<file path="config.mk">
export PLATFORM = ihp-sg13g2
export DESIGN_NAME = aes256_byte_collector
export DESIGN_NICKNAME = d
export VERILOG_FILES = /design/src/rtl/aes256_pkg.sv /design/src/rtl/aes256_block_fifo.sv /design/src/rtl/aes256_byte_collector.sv
export SDC_FILE = /design/constraint.sdc
export NUM_CORES = 1
export LEC_CHECK = 0
export ABC_AREA = 0
export BUFFER_PORTS_ARGS = -buffer_cell sg13g2_buf_2
export CORE_MARGIN = 22
export CORE_UTILIZATION = 32
export DETAILED_ROUTE_END_ITERATION = 12
export HOLD_SLACK_MARGIN = 0.1
export PLACE_DENSITY = 0.57
export SETUP_SLACK_MARGIN = 0.02
export SLEW_MARGIN = 10
export SYNTH_ARGS = -nofsm -noshare
export SYNTH_HDL_FRONTEND = slang
export SYNTH_SLANG_ARGS = --single-unit
</file>
<file path="constraint.sdc">
create_clock -name clk -period 3.8 [get_ports clk]
set_input_delay 0.57 -clock clk [delete_from_list [all_inputs] [get_ports clk]]
set_output_delay 0.57 -clock clk [all_outputs]
set_load 0.02 [all_outputs]
</file>
<file path="src/rtl/aes256_pkg.sv">
// Shared constants and types for the AES-256 output path.
// Block width, collector state encoding and block type.
package aes256_pkg;

    localparam int AES_BLOCK_BITS  = 128;
    localparam int AES_BLOCK_BYTES = 16;

    typedef logic [AES_BLOCK_BITS-1:0] aes_block_t;

    typedef enum logic [1:0] {
        S_REQ,
        S_COLLECT,
        S_WAIT
    } coll_state_t;

endpackage

</file>
<file path="src/rtl/aes256_block_fifo.sv">
// DEPTH x 128-bit synchronous FIFO with level and synchronous clear.
// Head entry is read combinationally; an empty FIFO presents zero.
module aes256_block_fifo
    import aes256_pkg::*;
#(
    parameter int DEPTH = 2
) (
    input  logic                     clk,
    input  logic                     rst,
    input  logic                     i_clear,
    input  logic                     i_push,
    input  aes_block_t               i_din,
    input  logic                     i_pop,
    output aes_block_t               o_dout,
    output logic                     o_full,
    output logic                     o_empty,
    output logic [$clog2(DEPTH):0]   o_level
);

    localparam int AW = $clog2(DEPTH);

    logic [AW-1:0] r_wr;
    logic [AW-1:0] r_rd;
    logic [AW:0]   r_cnt;
    aes_block_t    r_mem [DEPTH];

    logic w_pop;
    logic w_push;

    assign o_full  = (r_cnt == (AW+1)'(DEPTH));
    assign o_empty = (r_cnt == '0);
    assign o_level = r_cnt;
    assign o_dout  = o_empty ? '0 : r_mem[r_rd];

    assign w_pop  = i_pop && !o_empty;
    assign w_push = i_push && (!o_full || w_pop);

    always_ff @(posedge clk or posedge rst) begin
        if (rst) begin
            r_wr  <= '0;
            r_rd  <= '0;
            r_cnt <= '0;
        end else if (i_clear) begin
            r_wr  <= '0;
            r_rd  <= '0;
            r_cnt <= '0;
        end else begin
            if (w_push) r_wr <= r_wr + 1'b1;
            if (w_pop)  r_rd <= r_rd + 1'b1;
            r_cnt <= r_cnt + {{AW{1'b0}}, w_push} - {{AW{1'b0}}, w_pop};
        end
    end

    // Storage needs no reset: it is only visible through a non-zero count.
    always_ff @(posedge clk) begin
        if (w_push && !i_clear) r_mem[r_wr] <= i_din;
    end

endmodule

</file>
<file path="src/rtl/aes256_byte_collector.sv">
// Reassembles the serial ciphertext byte stream into 128-bit blocks,
// buffers them in a FIFO and throttles the upstream request when full.
module aes256_byte_collector
    import aes256_pkg::*;
#(
    parameter int DEPTH       = 2,
    parameter int BLOCK_BYTES = AES_BLOCK_BYTES
) (
    input  logic                     clk,
    input  logic                     rst,
    input  logic                     pi_byte_valid,
    input  logic [7:0]               pi_byte,
    output logic                     po_next_val_req,
    input  logic                     pi_clear,
    output logic                     po_block_valid,
    output aes_block_t               po_block,
    input  logic                     pi_block_ready,
    output logic [$clog2(DEPTH):0]   po_level,
    output logic                     po_overflow
);

    localparam int CW = $clog2(BLOCK_BYTES);
    localparam int AB = (BLOCK_BYTES - 1) * 8;
    localparam int LW = $clog2(DEPTH) + 1;

    coll_state_t   r_state;
    logic [CW-1:0] r_cnt;
    logic [AB-1:0] r_asm;
    logic          r_ovf;

    logic       w_accept;
    logic       w_commit;
    logic       w_pop;
    logic       w_fill;
    logic       w_empty;
    logic       w_full;
    aes_block_t w_block;

    assign w_accept = pi_byte_valid && (r_state != S_WAIT);
    assign w_commit = w_accept && (r_cnt == CW'(BLOCK_BYTES - 1));
    assign w_pop    = po_block_valid && pi_block_ready;
    assign w_block  = {r_asm, pi_byte};
    // Commit without a same-cycle pop into the last free slot fills the FIFO.
    assign w_fill   = w_commit && !w_pop && (po_level == LW'(DEPTH - 1));

    assign po_next_val_req = (r_state != S_WAIT);
    assign po_block_valid  = !w_empty;
    assign po_overflow     = r_ovf;

    always_ff @(posedge clk or posedge rst) begin
        if (rst) begin
            r_state <= S_REQ;
            r_cnt   <= '0;
            r_asm   <= '0;
            r_ovf   <= 1'b0;
        end else if (pi_clear) begin
            r_state <= S_REQ;
            r_cnt   <= '0;
            r_ovf   <= 1'b0;
        end else begin
            if ((r_state == S_WAIT) && pi_byte_valid) r_ovf <= 1'b1;
            if (w_accept) begin
                r_asm <= {r_asm[AB-9:0], pi_byte};
                r_cnt <= r_cnt + 1'b1;
            end
            unique case (r_state)
                S_REQ:     if (w_accept) r_state <= S_COLLECT;
                S_COLLECT: if (w_commit) r_state <= w_fill ? S_WAIT : S_REQ;
                S_WAIT:    if (w_pop) r_state <= S_REQ;
                default:   r_state <= S_REQ;
            endcase
        end
    end

    aes256_block_fifo #(
        .DEPTH (DEPTH)
    ) u_fifo (
        .clk     (clk),
        .rst     (rst),
        .i_clear (pi_clear),
        .i_push  (w_commit),
        .i_din   (w_block),
        .i_pop   (pi_block_ready),
        .o_dout  (po_block),
        .o_full  (w_full),
        .o_empty (w_empty),
        .o_level (po_level)
    );

    logic w_unused;
    assign w_unused = w_full;

endmodule

</file>
==> metrics.md, run 1 <==
| Metric | Value |
|---|---|
| Critical path type | flip-flop to output port |
| 1st-iter DRT viols | 270 |
| Most frequent cells in the layout | dfrbpq_1 (387), mux2_1 (377), tiehi (256) |
| Final worst path period share | 66.0% |
| Worst Setup Start Kind | flip-flop |
| Required @ worst endpoint | 3.23 ns |
| FF+latch count, synth | 387 |
| Remaining Overflow, GRT | 0 |
| Storage cell area | 19000 um2 |
| Crit. End Element | output port |
| N_taps | 0 |
| Mapped cell area | ~31000 um2 |
| Clock period minus worst slack | 2.51 ns |
| VDD IR-drop max | approximately 0.0038 V |
| DP HPWL | 41600 um |
| Hold Path Stages | 1 |
| Total global-route track usage | 5.73% |
| Critical Path Start | u_fifo.o_level[0] |
| Post_cts resized | 0 |
| IO buf count | 145 |
| Cts hold-fix bufs | 0 |
| Post-Place Cell Area | 33900 um2 |
| Worst path arrival time | about 1.9 ns |
| Max Buffers Root-to-Sink | 3 |
| Critical path peak fanout | 8 |
| 1st-pass router iterations | 4 |
| Fmax | 0.399 GHz |
| Final Hold Fails | 0 |
| WL final | between 50000 and 60000 um |
| Die area | approximately 130000 um2 |
| Number of global-route vias before repair | 11400 |
| Final Skew | about 0.018 ns |
| Core area | 96300 um2 |
| Hold EP | r_state[0] |
| R2R Setup Slk | 1.76 ns |
| I/O pin cnt | ~150 |
| Avg Inst Size Synth | approximately 24 um2 |
| WL/cell | 30.6 um |
| Final instance area | 36900 um2 |
| Rel. slew slack | 73.1% |
| R2R depth | 9 |
| Num CTS Buffers | 58 |
| Chip height | 355 um |
| Avg Vias per Cell | approximately 5.5 |
| # nets final | 1829 |
| First-pass GRT wire length | approximately 84000 um |
| Worst r2r dst | r_asm[56] |
| Ys Warns | 1 |
| Remaining DRCs | 0 |
| RD Place Congestion | 0.518 |
| Worst-Margin Slew | slightly below 0.7 ns |
| Max-cap viol count | 0 |
| CTS Root Cell | buf_16 |
| Hold_ws | roughly 0.28 ns |
| Clock latency on the worst-skew pair | 0.30 ns |
| Hold Path Origin | r_state[1] |
| Final setup viols | 0 |
| Lkg Pwr | 3940 nW |
| Fillers | roughly 5800 |
| TNS Setup | 0 ns |
| RSZ-0062 raised after global routing | false |
| Largest net degree at the start of global routing | 9 |
| Ant. Diodes | 0 |
| Reg2reg start | r_state[1] |
| H-tree levels | 3 |
| Starting Density | 32.2% |
| Most common cell after layout, fill and taps aside | dfrbpq_1 |
| Total power divided by cell area | 295 nW/um2 |
| Remaining antenna violation count | 0 |
| Initial antenna violation count | 0 |
| Post-CTS Setup Inserts | 0 |
| Gate Count Post-Synth | between 1000 and 1500 |
| Multi-input logic area | approximately 11000 um2 |
| Share of cells above drive strength 1 | between 10% and 20% |
| Netlist cell types | 26 |
| Hold Crit Class | flip-flop to flip-flop |
| TritonCTS clock tree | done |
| Site Rows | 82 |
| Core Util, Final | 38.3% |
| Max-fanout violation count | 0 |
| Final max-slew violation count | 0 |
| Clock Pin Slew Worst Setup and Hold Paths | approximately 0.020 ns |
| Status | finished clean |
| Sink Count | ~390 |
| Die width | 355 um |
| Syn-to-layout area delta | 19.2% |
| Vias | 10100 |
| Post-synthesis sequential area ratio | 61.3% |
[registers in the layout, indices dropped and copies added (netlist names)]
name / flops
u_fifo.r_mem: 256
r_asm: 120
r_cnt: 4
r_state: 2
u_fifo.o_level: 2
po_overflow: 1
u_fifo.r_rd: 1
u_fifo.r_wr: 1
[worst max-delay path, stage by stage, from the launching register on]
cell,delay [ns]
dfrbpq_1,0.22
nor2_1,0.54
buf_4,0.32
buf_2,0.17
buf_1,0.19
a21oi_1,0.08
buf_2,0.11
[per-stage QoR]
| step | cells | power (mW) | setup slack [ns] |
|---|---|---|---|
| after floorplan | 1552 | 6.87 | 0.783 |
| after global placement | 1756 | 7.18 | 1.40 |
| after detailed placement | 1756 | 7.19 | 1.34 |
| after CTS | 1822 | 11.0 | 1.07 |
| after global routing | 1822 | 11.2 | 0.900 |
| final | 1822 | 10.9 | 1.29 |
[cell usage after synthesis]
| library cell | count | area (um2) |
|---|---|---|
| inv_4 | 1 | 10.9 |
| nor3_2 | 1 | 16.3 |
| nand2_1 | 131 | 951 |
| xnor2_1 | 2 | 29.0 |
| buf_2 | 16 | 145 |
| inv_1 | 6 | 32.7 |
| nor2_1 | 9 | 65.3 |
| a21oi_1 | 131 | 1190 |
| and4_1 | 1 | 14.5 |
| dfrbpq_1 | 387 | 19000 |
| buf_16 | 10 | 454 |
| buf_8 | 17 | 401 |
| or3_1 | 1 | 12.7 |
| nor2b_2 | 1 | 12.7 |
| and2_1 | 1 | 9.07 |
| nand3_1 | 7 | 63.5 |
| a221oi_1 | 2 | 29.0 |
| nand2b_1 | 132 | 1200 |
| o21ai_1 | 3 | 27.2 |
| nand4_1 | 3 | 32.7 |
| nor2b_1 | 2 | 18.1 |
| mux2_1 | 377 | 6840 |
| xor2_1 | 4 | 58.1 |
| nor3_1 | 2 | 18.1 |
| tiehi | 1 | 7.26 |
| buf_1 | 49 | 356 |
[layout make-up]
| class | instances | share of cell area (%) |
|---|---|---|
| clock buffer | 66 | 8.12 |
| tie | 256 | 5.04 |
| timing repair buffer | 296 | 6.63 |
| multi-input combinational | 810 | 28.7 |
| sequential | 387 | 51.4 |
| inverter | 7 | 0.118 |
[routing by layer]
layer / track usage, % / part of all wire [%] / routed length (um)
Metal2: 13.0 / 51 / 28600
Metal3: 10.2 / 48 / 26900
Metal4: 0 / 0.59 / 330
Metal5: 0 / 0 / 0
[worst max-delay path by stage]
stage / to / cells after the start
final: po_block[31] / 6
after detailed placement: u_fifo.r_mem[0][58] / 9
after CTS: po_block[65] / 6
after global routing: po_block[28] / 6
after floorplan: po_overflow / 1
after global placement: po_block[65] / 6
[cell families (layout without fill, tap and decap cells)]
family / after synthesis / after routing / share of synthesized area, %
buf+inv: 99 / 369 / 4.52
compound gates: 136 / 136 / 4.02
other cells: 1 / 256 / 0.0235
xor+xnor: 6 / 6 / 0.281
mux: 377 / 377 / 22.1
flops: 387 / 387 / 61.3
simple gates: 291 / 291 / 7.79
[power by group]
part,total (mW),switching (mW),internal [mW]
sequential,6.73,0.476,6.25
combinational,0.383,0.118,0.265
clock,3.76,1.23,2.52
total,10.9,1.83,9.04
Note: power is estimated with default switching activity, not from simulation.
==> run 2: changes to the inputs <==
--- a/config.mk
+++ b/config.mk
@@ -5,13 +5,13 @@
 export SDC_FILE = /design/constraint.sdc
 export NUM_CORES = 1
 export LEC_CHECK = 0
-export ABC_AREA = 0
+export ABC_AREA = 1
 export BUFFER_PORTS_ARGS = -buffer_cell sg13g2_buf_2
 export CORE_MARGIN = 22
 export CORE_UTILIZATION = 32
 export DETAILED_ROUTE_END_ITERATION = 12
 export HOLD_SLACK_MARGIN = 0.1
-export PLACE_DENSITY = 0.57
+export PLACE_DENSITY = 0.58
 export SETUP_SLACK_MARGIN = 0.02
 export SLEW_MARGIN = 10
 export SYNTH_ARGS = -nofsm -noshare
==> constraint.sdc (replaced) <==
create_clock -name clk -period 2.3 [get_ports clk]
set_input_delay 0.345 -clock clk [delete_from_list [all_inputs] [get_ports clk]]
set_output_delay 0.345 -clock clk [all_outputs]
set_load 0.02 [all_outputs]
==> run 2 against run 1 <==
Worst hold slack got worse by 0.036 ns. Sequential share of layout area fell by 4.0 points. First-iteration DRC count rose by 57%. Synthesized cell count rose by 46%. Synthesized area rose by 10%. Total power rose by 64%. Non-clock buffer count rose by 72. Die area rose by 9.1%. Routed wire length rose by 18%.
==> metrics.md, run 2 <==
| Metric | Value |
|---|---|
| Status | finished clean |
| Mapped cell area | 34200 um2 (+10%) |
| CP cell instances | nor2_1 > inv_1 > buf_4 > buf_1 > buf_1 > o21ai_1 > a21oi_1 > buf_2 |
| 1st-pass router iterations | 4 (unchanged) |
| Post-synthesis sequential area ratio | 55.5% (-5.8 points) |
| RD Place Congestion | 0.497 (-3.9%) |
| Post-CTS Setup Inserts | 0 (unchanged) |
| Synth cell count leaders | nand2_2 (441), dfrbpq_1 (387), nand2_1 (355) |
| First-pass GRT wire length | 100000 um (+20%) |
| Site Rows | 86 (+4.9%) |
| Final setup viols | 0 (unchanged) |
| Worst r2r dst | u_fifo.r_mem[1][29] |
| Largest register by flop count | u_fifo.r_mem |
| Clk pwr share | 35.0% (+0.4 points) |
| Net switching power | 3.11 mW (+70%) |
| Top FF cell, synth | dfrbpq_1 |
| Fillers | 6705 (+16%) |
| Num CTS Buffers | 58 (unchanged) |
| Worst path arrival time | 1.66 ns (-0.28 ns) |
| Slowest CP cell | dfrbpq_1 |
| Ant. Diodes | 0 (unchanged) |
| Total global-route track usage | 6.22% (+0.49 points) |
| WL/cell | 26.7 um (-13%) |
| Sink Count | 387 (unchanged) |
| Crit. End Element | output port |
| Share of the synthesized area in the top cell type | 55.5% (-5.8 points) |
| Remaining DRCs | 0 (unchanged) |
| Remaining Overflow, GRT | 0 (unchanged) |
| Combinational fraction of design power | 3.4% (about the same) |
| Chip height | 371 um (+4.5%) |
| TNS Setup | 0 ns (unchanged) |
| Cts hold-fix bufs | 0 (unchanged) |
| Clock period minus worst slack | 2.01 ns |
| Ys Warns | 1 (unchanged) |
| Total power divided by cell area | 445 nW/um2 (+51%) |
| Core area | 106000 um2 (+10%) |
| Avg Inst Size Synth | 18.0 um2 (-25%) |
| Hold EP | u_fifo.r_mem[0][4] |
| IO buf count | 145 (unchanged) |
| Required @ worst endpoint | 1.96 ns (-1.27 ns) |
| Core Util, Final | 37.7% (-0.60 points) |
| Area contributors post-synth | dfrbpq_1 (55%), nand2_2 (14%), nand2_1 (7.5%) |
| Fin cells | 2466 (+35%) |
| Regs by FF count | u_fifo.r_mem x256, r_asm x120, r_cnt x4 |
| Final max-slew violation count | 0 (unchanged) |
| Most frequent cells in the layout | nand2_2 (441), dfrbpq_1 (387), nand2_1 (355) |
| Number of placed instances, taps included | 2400 (+37%) |
| Crit path buf inv count | 5 (+1) |
| Max Buffers Root-to-Sink | 3 (unchanged) |
| CTS Root Cell | buf_16 |
| I/O pin cnt | 146 (unchanged) |
| Die area | 138000 um2 (+9.1%) |
| Critical Path Max Stage Delay | 0.24 ns (-0.30 ns) |
| Vias | 12900 (+28%) |
| Post-Place Cell Area | 37000 um2 (+9.3%) |
| Hold Path Origin | pi_byte[4] |
| Rel. slew slack | 82.4% (+9.3 points) |
| Critical Path Start | u_fifo.o_level[1] |
| R2R Setup Slk | 0.56 ns (-1.20 ns) |
| Remaining antenna violation count | 0 (unchanged) |
| Reg2reg start | r_cnt[1] |
| RSZ-0062 raised after global routing | false |
| Most common cell after layout, fill and taps aside | nand2_2 |
| Fmax | 0.499 GHz |
| VDD IR-drop max | 0.00807 V (+110%) |
| Largest net degree at the start of global routing | 9 (unchanged) |
| Tot Pwr | 17.8 mW (+64%) |
| Avg Vias per Cell | 5.24 (-5.2%) |
| DP HPWL | 51100 um (+23%) |
| Pint | 14.7 mW (+63%) |
| Syn-to-layout area delta | 17.1% |
| Die width | 371 um (+4.5%) |
| Gate Count Post-Synth | 1899 (+46%) |
| H-tree levels | 3 (unchanged) |
| Most used cell, CP | buf_1 |
| Clock latency on the worst-skew pair | 0.29 ns (about the same) |
| Lkg Pwr | 4360 nW (+11%) |
| FF+latch count, synth | 387 (unchanged) |
| Netlist cell types | 26 (unchanged) |
| Final Hold Fails | 0 (unchanged) |
| Final Skew | 0.00692 ns (-0.0109 ns) |
| WL final | 65800 um (+18%) |
| Number of global-route vias before repair | 14000 (+23%) |
| CP delay by family, top | buffers and inverters |
| Post_cts resized | 0 (unchanged) |
| N_taps | 0 (unchanged) |
| Hold_ws | 0.241 ns (-0.0355 ns) |
| Worst-Margin Slew | 0.440 ns (-0.233 ns) |
| Final instance area | 40000 um2 (+8.5%) |
| Switch share | 17.5% (+0.65 points) |
| Critical path peak fanout | 8 (unchanged) |
| Largest register FFs | 256 (unchanged) |
| Final worst path period share | 87.2% |
| Sequential fraction of design power | 61.6% (-0.3 points) |
| R2R depth | 8 (-1) |
| 1st-iter DRT viols | 423 (+57%) |
| Clock Pin Slew Worst Setup and Hold Paths | 0.03 ns (about the same) |
| Most numerous cell in the Yosys netlist | nand2_2 |
| Hold Path Stages | 3 (+2) |
| Initial antenna violation count | 0 (unchanged) |
| Max-fanout violation count | 0 (unchanged) |
| Critical path type | flip-flop to output port |
| Final WS setup | 0.294 ns (-0.998 ns) |
| Max-cap viol count | 0 (unchanged) |
| Worst Setup Start Kind | flip-flop |
| TritonCTS clock tree | done |
| Starting Density | 32.2% (+0.064 points) |
| Synth area leader | dfrbpq_1 |
| Share of cells above drive strength 1 | 29.3% (+17 points) |
| # nets final | 2473 (+35%) |
| Hold Crit Class | primary input to flip-flop |
| DP Worst Slack | 0.386 ns (-0.956 ns) |
## run 2: changes by cell type in the layout (fill, tap and decap cells not counted), moves of 14 or more
cell	before	now
mux2_1	377	88
nor2_1	9	23
buf_2	151	191
o21ai_1	3	150
a21oi_1	131	145
nand2_2	0	441
nand2b_1	132	3
inv_1	6	156
nand2_1	131	355
buf_1	142	160
## run 2: cell families after synthesis
logic type             synth area share [%]
multiplexers                           4.67
flip-flops                             55.5
AO/OA/AOI/OAI                          7.87
buffers and inverters                  9.08
AND/OR/NAND/NOR                        22.9
other                                0.0212
## run 2: layout make-up
type                       count  area [um2]  area share [%]
sequential                   387       19000            47.4
tie                          256        1860            4.64
clock buffer                  66        2990            7.48
timing repair buffer         368        3230            8.08
multi-input combinational   1231       12100            30.3
inverter                     158         864            2.16
## run 2: power groups by stage
stage          registers [mW]  logic (mW)  clock network [mW]
2_1_floorplan            10.7       0.531                   0
3_3_place_gp             11.1       0.595                   0
3_5_place_dp             11.1       0.609                   0
4_1_cts                  11.0       0.613                6.31
5_1_grt                  11.1       0.693                6.54
6_report                 11.0       0.614                6.23
## run 2: worst max path at each step
| stage | endpoint | depth (start not counted) |
|---|---|---|
| after CTS | po_block[90] | 8 |
| after global placement | u_fifo.r_mem[1][34] | 9 |
| after detailed placement | u_fifo.r_mem[1][29] | 9 |
| final | po_block[90] | 8 |
| after floorplan | po_overflow | 1 |
| after global routing | po_block[79] | 8 |
## run 2: layer usage
metal	track usage [%]	vias up	wire [um]
Metal5	0	-	0
Metal4	0	0	331
Metal3	10.7	84	30900
Metal2	14.6	5683	34600
Metal1	-	7152	-
## run 2: worst min-delay path, cell delays in order
cell and delay (ns):
buf_2 0.07, nand2_1 0.04, nand2_1 0.04
